<file path="config.mk">
export PLATFORM = asap7
export DESIGN_NAME = pipeline_stage_buffer_flat
export DESIGN_NICKNAME = d
export VERILOG_FILES = /design/src/rtl/pipeline_stage_buffer_pkg.sv /design/src/rtl/pipeline_stage_buffer_if.sv /design/src/rtl/pipeline_stage_buffer_sat_counter.sv /design/src/rtl/pipeline_stage_buffer.sv /design/src/flat_wrapper.sv
export SDC_FILE = /design/constraint.sdc
export NUM_CORES = 1
export LEC_CHECK = 0
export BUFFER_PORTS_ARGS = -buffer_cell BUFx4_ASAP7_75t_R
export CAP_MARGIN = 10
export CORE_MARGIN = 1
export CORE_UTILIZATION = 50
export CORNER = WC
export CTS_CLUSTER_SIZE = 16
export DETAILED_ROUTE_END_ITERATION = 8
export HOLD_SLACK_MARGIN = 2.0
export PLACE_DENSITY_LB_ADDON = 0.2
export SYNTH_ARGS = -nofsm -noshare
export SYNTH_HDL_FRONTEND = slang
export SYNTH_SLANG_ARGS = --single-unit
</file>
<file path="constraint.sdc">
# times in ps, capacitances in fF
create_clock -name clock -period 1265 [get_ports clock]
set_input_delay 63.25 -clock clock [delete_from_list [all_inputs] [get_ports clock]]
set_output_delay 63.25 -clock clock [all_outputs]
set_load 3 [all_outputs]
</file>
<file path="src/rtl/pipeline_stage_buffer_pkg.sv">
// Shared types for the inter-stage buffers: occupancy encodings, payload field
// layouts for the stage wrappers, and their bubble (NOP) payloads.
package pipeline_stage_buffer_pkg;

  typedef enum logic [1:0] {
    STAGE_OCC_EMPTY = 2'd0,
    STAGE_OCC_HALF  = 2'd1,
    STAGE_OCC_FULL  = 2'd2
  } stage_occ_e;

  // ID/EX payload: {alu_operator, category, operand_a, operand_b, wr_en, wr_addr}
  localparam int ALU_OPERATOR_W = 6;
  localparam int CATEGORY_W     = 3;
  localparam int OPERAND_W      = 32;
  localparam int WR_ADDR_W      = 5;

  localparam int ID_EX_PAYLOAD_W = ALU_OPERATOR_W + CATEGORY_W + 2 * OPERAND_W + 1 + WR_ADDR_W;
  localparam logic [ID_EX_PAYLOAD_W-1:0] ID_EX_NOP = '0;

  // EX/MEM payload: {category, alu_result, store_data, wr_en, wr_addr}
  localparam int EX_MEM_PAYLOAD_W = CATEGORY_W + 2 * OPERAND_W + 1 + WR_ADDR_W;
  localparam logic [EX_MEM_PAYLOAD_W-1:0] EX_MEM_NOP = '0;

  function automatic logic [1:0] occ_count(input stage_occ_e s);
    logic [1:0] n;
    case (s)
      STAGE_OCC_HALF: n = 2'd1;
      STAGE_OCC_FULL: n = 2'd2;
      default:        n = 2'd0;
    endcase
    return n;
  endfunction

endpackage

</file>
<file path="src/rtl/pipeline_stage_buffer_if.sv">
// Valid/ready stream between two pipeline stages; master drives valid/data,
// slave drives ready.
interface pipeline_stage_buffer_if #(
  parameter int DATA_WIDTH = 32
) ();

  logic                  valid;
  logic                  ready;
  logic [DATA_WIDTH-1:0] data;

  modport master (output valid, output data, input ready);
  modport slave  (input valid, input data, output ready);

endinterface

</file>
<file path="src/rtl/pipeline_stage_buffer_sat_counter.sv">
// Saturating up-counter with synchronous clear; used for the stall monitor and
// any other performance counters that must not wrap.
module sat_counter #(
  parameter int WIDTH = 16
) (
  input  logic             clock,
  input  logic             reset,
  input  logic             clear_i,
  input  logic             enable_i,
  output logic [WIDTH-1:0] count_o
);

  logic [WIDTH-1:0] count_q, count_d;

  always_comb begin
    count_d = count_q;
    if (clear_i) begin
      count_d = '0;
    end else if (enable_i && (count_q != {WIDTH{1'b1}})) begin
      count_d = count_q + WIDTH'(1);
    end
  end

  always_ff @(posedge clock) begin
    if (reset) begin
      count_q <= '0;
    end else begin
      count_q <= count_d;
    end
  end

  assign count_o = count_q;

endmodule

</file>
<file path="src/rtl/pipeline_stage_buffer.sv">
// Two-entry skid buffer between pipeline stages; every output comes from a flop
// so neither ready nor data chains combinationally across stages.
module pipeline_stage_buffer
  import pipeline_stage_buffer_pkg::*;
#(
  parameter int                    DATA_WIDTH      = 32,
  parameter logic [DATA_WIDTH-1:0] NOP_VALUE       = {DATA_WIDTH{1'b0}},
  parameter int                    STALL_CNT_WIDTH = 16
) (
  input  logic                       clock,
  input  logic                       reset,
  input  logic                       flush,
  pipeline_stage_buffer_if.slave     up,
  pipeline_stage_buffer_if.master    down,
  output logic [STALL_CNT_WIDTH-1:0] stall_count,
  output logic [1:0]                 occupancy
);

  stage_occ_e            state_q, state_d;
  logic [DATA_WIDTH-1:0] main_data_q, main_data_d;
  logic [DATA_WIDTH-1:0] skid_data_q, skid_data_d;
  logic                  down_valid_q;
  logic                  up_ready_q;
  logic [1:0]            occupancy_q;

  logic up_fire;
  logic down_fire;

  assign up_fire   = up.valid & up_ready_q;
  assign down_fire = down_valid_q & down.ready;

  // main_data is reloaded with the bubble whenever the buffer empties, so
  // down_data can be driven straight from the flop.
  always_comb begin
    state_d     = state_q;
    main_data_d = main_data_q;
    skid_data_d = skid_data_q;
    case (state_q)
      STAGE_OCC_EMPTY: begin
        if (up_fire) begin
          state_d     = STAGE_OCC_HALF;
          main_data_d = up.data;
        end
      end
      STAGE_OCC_HALF: begin
        if (up_fire && down_fire) begin
          main_data_d = up.data;
        end else if (up_fire) begin
          state_d     = STAGE_OCC_FULL;
          skid_data_d = up.data;
        end else if (down_fire) begin
          state_d     = STAGE_OCC_EMPTY;
          main_data_d = NOP_VALUE;
        end
      end
      STAGE_OCC_FULL: begin
        if (down_fire) begin
          state_d     = STAGE_OCC_HALF;
          main_data_d = skid_data_q;
        end
      end
      default: begin
        state_d     = STAGE_OCC_EMPTY;
        main_data_d = NOP_VALUE;
      end
    endcase
    if (flush) begin
      state_d     = STAGE_OCC_EMPTY;
      main_data_d = NOP_VALUE;
    end
  end

  always_ff @(posedge clock) begin
    if (reset) begin
      state_q      <= STAGE_OCC_EMPTY;
      main_data_q  <= NOP_VALUE;
      skid_data_q  <= '0;
      down_valid_q <= 1'b0;
      up_ready_q   <= 1'b1;
      occupancy_q  <= 2'd0;
    end else begin
      state_q      <= state_d;
      main_data_q  <= main_data_d;
      skid_data_q  <= skid_data_d;
      down_valid_q <= (state_d != STAGE_OCC_EMPTY);
      up_ready_q   <= (state_d != STAGE_OCC_FULL);
      occupancy_q  <= occ_count(state_d);
    end
  end

  sat_counter #(
    .WIDTH (STALL_CNT_WIDTH)
  ) u_stall_cnt (
    .clock    (clock),
    .reset    (reset),
    .clear_i  (1'b0),
    .enable_i (down_valid_q & ~down.ready),
    .count_o  (stall_count)
  );

  assign up.ready   = up_ready_q;
  assign down.valid = down_valid_q;
  assign down.data  = main_data_q;
  assign occupancy  = occupancy_q;

endmodule

</file>
<file path="src/flat_wrapper.sv">
// flat-port wrapper written by rule: the top's interface ports become plain ports
module pipeline_stage_buffer_flat import pipeline_stage_buffer_pkg::*;
#(
  parameter int                    DATA_WIDTH      = 32,
  parameter logic [DATA_WIDTH-1:0] NOP_VALUE       = {DATA_WIDTH{1'b0}},
  parameter int                    STALL_CNT_WIDTH = 16
)
  (clock, reset, flush, stall_count, occupancy, up_valid, up_data, up_ready, down_valid, down_data, down_ready);
  pipeline_stage_buffer_if #(.DATA_WIDTH(DATA_WIDTH)) up_i ();
  pipeline_stage_buffer_if #(.DATA_WIDTH(DATA_WIDTH)) down_i ();
  input  logic clock;
  input  logic reset;
  input  logic flush;
  output logic [STALL_CNT_WIDTH-1:0] stall_count;
  output logic [1:0] occupancy;
  input wire logic [$bits(up_i.valid)-1:0] up_valid;
  input wire logic [$bits(up_i.data)-1:0] up_data;
  output wire logic [$bits(up_i.ready)-1:0] up_ready;
  output wire logic [$bits(down_i.valid)-1:0] down_valid;
  output wire logic [$bits(down_i.data)-1:0] down_data;
  input wire logic [$bits(down_i.ready)-1:0] down_ready;
  assign up_i.valid = up_valid;
  assign up_i.data = up_data;
  assign up_ready = up_i.ready;
  assign down_valid = down_i.valid;
  assign down_data = down_i.data;
  assign down_i.ready = down_ready;
  pipeline_stage_buffer #(.DATA_WIDTH(DATA_WIDTH), .NOP_VALUE(NOP_VALUE), .STALL_CNT_WIDTH(STALL_CNT_WIDTH)) u_core (.clock(clock), .reset(reset), .flush(flush), .up(up_i), .down(down_i), .stall_count(stall_count), .occupancy(occupancy));
endmodule
</file>
==> run_results.csv, run 1 <==
group,metric,value,unit
pwr,seqPwrFrac,0.522,
die,rows,40,
synth,synthArstFlopShare,0,
synth,synth_area,60.1,um2
setup_path,worstPathRequired,1353,ps
pwr,swShare,0.241,
global_route,overflow,0,
synth,yosysWarnings,1,
clock_tree,clkSlewWorstSetupHoldPaths,38,ps
pwr,p_leak,928,nW
place,gp_congestion,0.519,
pwr,comb_power_share,0.150,
setup_path,crit_chain,"OA21x2 > NAND3x1 > BUFx2 > INVx2 > OA211x2",
setup_path,rr_endpoint,"u_core.skid_data_q[20]$_SDFFE_PP0P_",
timing,setup_viol,0,
timing,fin_worst_skew,6.27,ps
final_layout,layout_commonest_cell,"BUFx4",
global_route,grt_pass1_vias,3810,
setup_path,r2r_slack,727,ps
clock_tree,clkSinkCount,86,
pwr,p_switching,0.0000312,W
pwr,p_int,0.0000976,W
setup_path,worstPathArrival,626,ps
timing,tightestPinTransition,220,ps
setup_path,r2r-start,"u_core.down.valid$_SDFF_PP0_",
die,io_pins,89,
clock_tree,cts_buffer_depth,2,
setup_path,crit_fanout,35,
timing,hold_violations,0,
final_layout,final_cell_mix,"BUFx4 (97), INVx1 (89), DFFHQNx1 (86)",
worst_hold_path,min_path_type,"input pin to register",
synth,synth_seq_area_share,0.417,
die,die_area,168,um2
timing,period_needed,538,ps
pwr,powerDensity,1970,nW/um2
detailed_routing,ant_nets,0,
die,die_h,13.0,um
timing,finalSetupTns,0,ps
detailed_routing,totalWireLength,1080,um
die,start_util,0.511,
synth,syn_avg_cell_area,0.124,um2
job,max_cap_violations,0,
worst_hold_path,min_to,"u_core.u_stall_cnt.count_o[15]$_SDFFE_PP0P_",
clock_tree,cts_tree,"done",
setup_path,crit_path_max_incr_delay,107,ps
die,die_w,13.0,um
final_layout,fill_cells,630,
place,io_buffers,88,
clock_tree,clk_latency,93,ps
die,core,118,um2
synth,synth-seq-cells,86,
detailed_routing,vias,3939,
global_route,grt_pass1_wl,1760,um
pwr,ir_drop,0.00106,V
final_layout,antennaDiodeCount,0,
setup_path,worstSetupEndpointType,"register",
final_layout,layout-drive-gt1-share,0.484,
synth,synthFlopType,"DFFHQNx1",
synth,syn_inst,485,
setup_path,critical_path_class,"register to register",
pwr,clockPowerShare,0.328,
synth,ys_types,28,
clock_tree,h-tree-depth,3,
final_layout,layout.nets,523,
timing,timing.hold.ws,13.6,ps
place,hpwl,726,um
detailed_routing,wire_per_inst,1.89,um
clock_tree,ctsRootBufferMaster,"BUFx4",
setup_path,reg2regPathDepth,5,
clock_tree,cts-buffers-inserted,9,
worst_hold_path,min_path_cells,3,
run_status,outcome,"finished, final reports clean",
detailed_routing,drtIter0Drc,146,
detailed_routing,via_per_inst,6.91,
final_layout,areaGrowthSynthToFinish,9.55,%
setup_path,cp-start-kind,"register",
detailed_routing,drcViolationCount,0,
global_route,grt_max_degree,48,
setup_path,slowest_stage,"DFFHQNx1",
timing,rsz0062_at_grt,"false",
worst_hold_path,min_from,"reset",
detailed_routing,drt-pass1-iter-count,6,
timing,post-route-period-util,0.425,
clock_tree,post-cts-setup-buffers,0,
timing,fmaxAchievable,1.86,GHz
synth,synth_fp_nets,522,
timing,drv_slew,0,
global_route,grt_usage,0.0805,
timing,slew-limit-headroom,0.311,
routing by layer:
layer	global-route usage	wire length, um	up-vias
M7	0	0	-
M6	0	0	0
M5	0.0321	46	0
M4	0.0311	135	60
M3	0.144	464	278
M2	0.192	430	2033
M1	-	-	1568
kinds of logic after synthesis:
kind of cell,after synthesis,share of synthesized area
AOI/OAI and AO/OA,132,0.268
xor gates and xnor gates,3,0.00800
buffers and inverters,194,0.198
DFF,86,0.417
and+or+nand+nor,70,0.109
stage by stage:
| stage | total power [W] | instances | setup slack, ps | util | cell area, um2 |
|---|---|---|---|---|---|
| 5_1_grt | 0.000134 | 570 | 696 | 0.559 | 65.9 |
| 3_5_place_dp | 0.0000899 | 554 | 723 | 0.542 | 63.9 |
| 2_1_floorplan | 0.0000860 | 485 | 795 | - | 60.1 |
| 4_1_cts | 0.000131 | 570 | 730 | 0.559 | 65.9 |
| 3_3_place_gp | 0.0000898 | 554 | 741 | 0.542 | 63.9 |
| 6_report | 0.000130 | 570 | 727 | 0.559 | 65.9 |
power by group through the flow:
stage	Clock (W)	Combinational, W	Sequential [W]
finish	0.0000425	0.0000195	0.0000677
floorplan	0	0.0000157	0.0000703
global placement	0	0.0000194	0.0000704
detailed placement	0	0.0000195	0.0000704
global route	0.0000452	0.0000206	0.0000678
CTS	0.0000432	0.0000196	0.0000677
synth_stat cells (all sizes together), types with 3 or more instances:
library cell	n	area (um2)
OR4	3	0.321
AO221	32	4.67
INV	91	3.98
AO21	4	0.350
OA21	7	0.714
NOR2	3	0.262
AND3	4	0.350
OA211	74	8.63
OR3	11	0.962
OAI21	12	1.40
OR2	35	3.18
AND2	7	0.612
DFFHQN	86	25.1
BUF	103	7.92
final cells by class:
| type | instances | area [um2] | area share |
|---|---|---|---|
| clock buffers | 12 | 1.68 | 0.0254 |
| clock inverters | 3 | 0.277 | 0.00420 |
| inverters | 91 | 4.01 | 0.0609 |
| multi-input cells | 205 | 23.2 | 0.352 |
| flip-flops and latches | 86 | 25.1 | 0.381 |
| well taps | 80 | 2.33 | 0.0354 |
| repair buffers | 93 | 9.35 | 0.142 |
timing repair:
| action | CTS | global route |
|---|---|---|
| hold endpoints to repair | 1 | 0 |
| setup endpoints to repair | 0 | 0 |
| gates resized for setup | 0 | 0 |
| hold buffers | 1 | 0 |
worst max-delay path, delay by kind of cell (launching register included):
kind                   cells  cell delay (ps)
AOI/OAI and AO/OA          2              134
buffers and inverters      2              192
DFF                        1              107
and+or+nand+nor            1               89
worst max-delay path by stage:
stage | start | to | cells past startpoint
after floorplan | u_core.u_stall_cnt.count_o[0]$_SDFFE_PP0P_ | u_core.u_stall_cnt.count_o[14]$_SDFFE_PP0P_ | 9
after global placement | down_ready | u_core.skid_data_q[17]$_SDFFE_PP0P_ | 7
after detailed placement | down_ready | u_core.skid_data_q[20]$_SDFFE_PP0P_ | 7
after CTS | u_core.down.valid$_SDFF_PP0_ | u_core.skid_data_q[9]$_SDFFE_PP0P_ | 5
after global routing | u_core.down.valid$_SDFF_PP0_ | u_core.skid_data_q[20]$_SDFFE_PP0P_ | 5
final | u_core.down.valid$_SDFF_PP0_ | u_core.skid_data_q[20]$_SDFFE_PP0P_ | 5
state kept, by name, summed over array words and instances (netlist names):
signal and count:
u_core.occupancy 2, u_core.state_q 2, u_core.down.data 32, u_core.down.valid 1
u_core.up.ready 1, u_core.skid_data_q 32, u_core.u_stall_cnt.count_o 16
Note: power is estimated with default switching activity, not from simulation.
==> run 2: changes to the inputs <==
Clock period 1265 ps to 490 ps, I/O delays scaled along.
==> run 2 against run 1 <==
Clock power up 130%. Sequential power rose to 2.6 times the previous value. Non-clock buffer count is 9 higher. Count of clock-buffer cells in the layout is 2 higher. Register-to-register slack got worse by 690 ps. Cell area up 0.64%. Wire length increased by 1.3%. Die area unchanged. Sequential share of layout area decreased by 0.24 points.
==> run_results.csv, run 2 (synthesis gave the netlist of run 1 again) <==
group,metric,value,unit
clock_tree,clkSlewWorstSetupHoldPaths,38,ps
timing,fin_worst_skew,5.86,ps
timing,tightestPinTransition,218,ps
timing,worst_slack,38.8,ps
global_route,overflow,0,
timing,hold_violations,0,
timing,period_needed,451,ps
global_route,grt_pass1_wl,1790,um
die,die_area,168,um2
setup_path,crit_fanout,7,
die,rows,40,
die,core,118,um2
final_layout,multiInputGateArea,23.2,um2
detailed_routing,drtIter0Drc,147,
run_status,outcome,"finished, final reports clean",
setup_path,critical_path_class,"register to register",
timing,setup_viol,0,
setup_path,worstPathRequired,578,ps
final_layout,layout-drive-gt1-share,0.494,
final_layout,layout_commonest_cell,"BUFx4",
clock_tree,clkSinkCount,86,
die,start_util,0.511,
place,gp_congestion,0.509,
final_layout,areaGrowthSynthToFinish,10.3,%
detailed_routing,wire_per_inst,1.88,um
global_route,grt_max_degree,48,
timing,slew-limit-headroom,0.317,
timing,finalSetupTns,0,ps
place,io_buffers,88,
clock_tree,ctsRootBufferMaster,"BUFx4",
global_route,grt_pass1_vias,3960,
final_layout,seq_area,25.1,um2
final_layout,antennaDiodeCount,0,
place,pre_cts_slack,49.0,ps
die,io_pins,89,
clock_tree,cts_buffer_depth,2,
clock_tree,clk_latency,93,ps
detailed_routing,drt-pass1-iter-count,4,
clock_tree,post-cts-setup-buffers,0,
timing,post-route-period-util,0.921,
final_layout,final_cell_mix,"BUFx4 (97), INVx1 (89), DFFHQNx1 (86)",
job,max_cap_violations,0,
clock_tree,cts_tree,"done",
pwr,ir_drop,0.00225,V
place,hpwl,722,um
timing,rsz0062_at_grt,"false",
final_layout,layout.nets,532,
pwr,p_leak,934,nW
detailed_routing,totalWireLength,1090,um
detailed_routing,drcViolationCount,0,
setup_path,worstPathArrival,539,ps
die,die_w,13.0,um
pwr,powerDensity,4860,nW/um2
detailed_routing,vias,4103,
timing,fmaxAchievable,2.22,GHz
setup_path,crit_chain,"OR5x1 > OR2x6 > OR4x1 > OR3x1 > OA211x2",
clock_tree,cts-buffers-inserted,9,
setup_path,crit_path_max_incr_delay,112,ps
die,die_h,13.0,um
detailed_routing,ant_nets,0,
global_route,grt_usage,0.0823,
clock_tree,h-tree-depth,3,
timing,drv_slew,0,
setup_path,worstSetupEndpointType,"register",
clock_tree,cts.repair.resized,0,
worst_hold_path,min_path_type,"input pin to register",
setup_path,cp-start-kind,"register",
final_layout,fill_cells,630,
setup_path,slowest_stage,"OR5x1",
detailed_routing,via_per_inst,7.07,
-- run 2: cell count changes in the layout (fill, tap and decap cells not counted), sizes merged --
cell  change
BUF      +11
INV       -1
-- run 2: layout make-up --
cell class	instances	share of cell area
Timing Repair Buffer	102	0.151
Clock buffer	14	0.0233
Tap cell	80	0.0352
Inverter	91	0.0605
Clock inverter	2	0.00220
Sequential cell	86	0.378
Multi-Input combinational cell	205	0.349
-- run 2: path summary, 6_finish.rpt --
check	depth (start not counted)	slack (ps)	end	startpoint
hold reg to reg	1	84	u_core.u_stall_cnt.count_o[4]$_SDFFE_PP0P_	u_core.u_stall_cnt.count_o[4]$_SDFFE_PP0P_
setup / recovery	5	39	u_core.u_stall_cnt.count_o[14]$_SDFFE_PP0P_	u_core.u_stall_cnt.count_o[2]$_SDFFE_PP0P_
setup reg to reg	5	39	u_core.u_stall_cnt.count_o[14]$_SDFFE_PP0P_	u_core.u_stall_cnt.count_o[2]$_SDFFE_PP0P_
hold / removal	3	14	u_core.state_q[0]$_SDFF_PP0_	down_ready
-- run 2: critical path, delay by kind of cell (launching register included) --
family / cells / cell delay (ps)
simple gates: 4 / 288
flops: 1 / 103
compound gates: 1 / 53
-- run 2: metal layers --
layer | routed length (um) | part of all wire | track usage
M4 | 139 | 0.13 | 0.0342
M2 | 425 | 0.39 | 0.191
M6 | 0 | 0 | 0
M3 | 483 | 0.44 | 0.151
M7 | 0 | 0 | 0
M5 | 43 | 0.039 | 0.0306
-- run 2: report_power, final --
group	switching (W)	internal (W)
Sequential	0.00000200	0.000172
Clock	0.0000536	0.0000441
Combinational	0.0000234	0.0000260
Total	0.0000791	0.000242
-- run 2: per-stage QoR --
stage	hold WS, ps	utilization	area (um2)	instances	total power [W]
2_1_floorplan	19.4	-	60.1	485	0.000221
3_3_place_gp	56.3	0.547	64.4	561	0.000231
3_5_place_dp	56.6	0.547	64.4	561	0.000231
4_1_cts	9.50	0.563	66.3	580	0.000324
5_1_grt	7.09	0.563	66.3	580	0.000332
6_report	13.7	0.563	66.3	580	0.000322
-- run 2: what timing repair did --
item | 4_1_cts | 5_1_grt
hold buffers | 3 | 0
hold endpoints to repair | 1 | 0
setup endpoints to repair | 0 | 0
==> run 3: changes to the inputs <==
Settings changed: CELL_PAD_IN_SITES_DETAIL_PLACEMENT set to 0, CELL_PAD_IN_SITES_GLOBAL_PLACEMENT set to 1, CORE_UTILIZATION 50 to 39.
==> run 3 against run 2 <==
Final cell count increased by 1.4%. First-iteration DRC count decreased by 10%. Core utilization decreased by 12 points. Cell area increased by 0.31%. Maximum frequency increased by 0.57%. Non-clock buffer count unchanged. Wire length increased by 4.9%. Clock power decreased by 2%. Critical path depth increased by 1. Hold slack got worse by 0.88 ps. Largest cell class unchanged.
==> run_results.csv, run 3 (synthesis gave the netlist of run 1 again) <==
group,metric,value,unit
run_status,outcome,"finished, final reports clean",
die,core,150,um2
setup_path,worstPathArrival,536,ps
worst_hold_path,min_to,"u_core.occupancy[0]$_SDFF_PP0_",
clock_tree,ctsRootBufferMaster,"BUFx4",
final_layout,antennaDiodeCount,0,
detailed_routing,drcViolationCount,0,
clock_tree,clk_latency,94,ps
timing,finalSetupTns,0,ps
detailed_routing,drtIter0Drc,132,
timing,slew-limit-headroom,0.272,
global_route,grt_usage,0.0692,
final_layout,layout.nets,532,
timing,rsz0062_at_grt,"false",
final_layout,layout_commonest_cell,"BUFx4",
timing,fmaxAchievable,2.23,GHz
place,hpwl,755,um
clock_tree,h-tree-depth,3,
die,start_util,0.400,
place,gp_congestion,0.523,
clock_tree,cts-buffers-inserted,9,
clock_tree,post-cts-setup-buffers,0,
die,die_area,208,um2
detailed_routing,ant_nets,0,
worst_hold_path,min_from,"down_ready",
final_layout,areaGrowthSynthToFinish,10.6,%
global_route,grt_pass1_wl,1850,um
final_layout,final_cell_mix,"BUFx4 (97), INVx1 (89), DFFHQNx1 (86)",
detailed_routing,vias,4020,
setup_path,cp-start-kind,"register",
die,die_h,14.4,um
die,io_pins,89,
clock_tree,cts.repair.resized,0,
clock_tree,cts_tree,"done",
setup_path,crit_fanout,16,
global_route,overflow,0,
detailed_routing,drt-pass1-iter-count,4,
pwr,powerDensity,4830,nW/um2
timing,hold_violations,0,
detailed_routing,totalWireLength,1150,um
clock_tree,clkSinkCount,86,
timing,tightestPinTransition,233,ps
timing,period_needed,449,ps
clock_tree,cts_buffer_depth,2,
die,die_w,14.4,um
final_layout,utilization,0.443,
worst_hold_path,min_path_type,"input pin to register",
global_route,grt_max_degree,48,
clock_tree,ctsHoldBuffers,3,
pwr,p_leak,934,nW
setup_path,r2r-start,"u_core.state_q[1]$_SDFF_PP0_",
worst_hold_path,min_path_cells,3,
timing,drv_slew,0,
pwr,ir_drop,0.00135,V
timing,post-route-period-util,0.916,
timing,fin_worst_skew,6.59,ps
setup_path,worstPathRequired,578,ps
job,max_cap_violations,0,
setup_path,r2r_slack,41,ps
final_layout,layout-drive-gt1-share,0.492,
global_route,grt_pass1_vias,3806,
place,io_buffers,88,
timing,setup_viol,0,
setup_path,rr_endpoint,"u_core.down.data[30]$_SDFFE_PP0P_",
detailed_routing,wire_per_inst,1.95,um
die,rows,45,
setup_path,worstSetupEndpointType,"register",
clock_tree,clkSlewWorstSetupHoldPaths,37,ps
setup_path,critical_path_class,"register to register",
setup_path,reg2regPathDepth,6,
detailed_routing,via_per_inst,6.84,
## run 3: cell types whose count changed in the layout (fill, tap and decap cells not counted)
cell    change
INVx3       -2
BUFx3       +1
BUFx10      +1
BUFx4f      -2
## run 3: through the flow
step	setup WS (ps)	hold slack (ps)	std cells	area, um2	power [W]
after detailed placement	47.2	56.9	571	64.7	0.000232
after CTS	41.4	8.85	588	66.5	0.000324
after floorplan	19.9	19.4	485	60.1	0.000221
after global routing	25.0	7.41	588	66.5	0.000331
final	41.4	12.8	588	66.5	0.000321
after global placement	51.9	56.4	571	64.7	0.000232
## run 3: how the worst max path moves through the flow
stage / endpoint / startpoint / slack (ps)
2_1_floorplan: u_core.u_stall_cnt.count_o[14]$_SDFFE_PP0P_ / u_core.u_stall_cnt.count_o[0]$_SDFFE_PP0P_ / 20
3_3_place_gp: u_core.u_stall_cnt.count_o[14]$_SDFFE_PP0P_ / u_core.u_stall_cnt.count_o[2]$_SDFFE_PP0P_ / 52
3_5_place_dp: u_core.u_stall_cnt.count_o[14]$_SDFFE_PP0P_ / u_core.u_stall_cnt.count_o[2]$_SDFFE_PP0P_ / 47
4_1_cts: u_core.down.data[30]$_SDFFE_PP0P_ / u_core.state_q[1]$_SDFF_PP0_ / 41
5_1_grt: u_core.u_stall_cnt.count_o[4]$_SDFFE_PP0P_ / u_core.u_stall_cnt.count_o[2]$_SDFFE_PP0P_ / 25
6_report: u_core.down.data[30]$_SDFFE_PP0P_ / u_core.state_q[1]$_SDFF_PP0_ / 41
## run 3: metal layers
| metal | GRT usage | vias up | share of wire | routed length [um] |
|---|---|---|---|---|
| M1 | - | 1585 | - | - |
| M2 | 0.157 | 2174 | 0.43 | 493 |
| M3 | 0.125 | 206 | 0.44 | 504 |
| M4 | 0.0277 | 55 | 0.085 | 97 |
| M5 | 0.0312 | 0 | 0.044 | 50 |
| M6 | 0 | 0 | 0 | 0 |
| M7 | 0 | - | 0 | 0 |
## run 3: final cells by class
cell class,instances,area [um2]
clock buffer,14,1.59
tap,90,2.62
sequential,86,25.1
fill,799,83.7
inverter,91,4.01
timing repair buffer,102,10.0
multi-input combinational,205,23.2
## run 3: where the power goes
part / switching, W / internal, W
Combinational: 0.0000236 / 0.0000260
Sequential: 0.00000195 / 0.000172
Clock: 0.0000509 / 0.0000452
Total: 0.0000764 / 0.000244
## run 3: worst max-delay path: stages (launching register included)
cell,delay (ps)
DFFHQNx1,113
INVx1,28
OA211x2,76
OR3x1,53
BUFx2,57
AO221x1,57
OA211x2,57
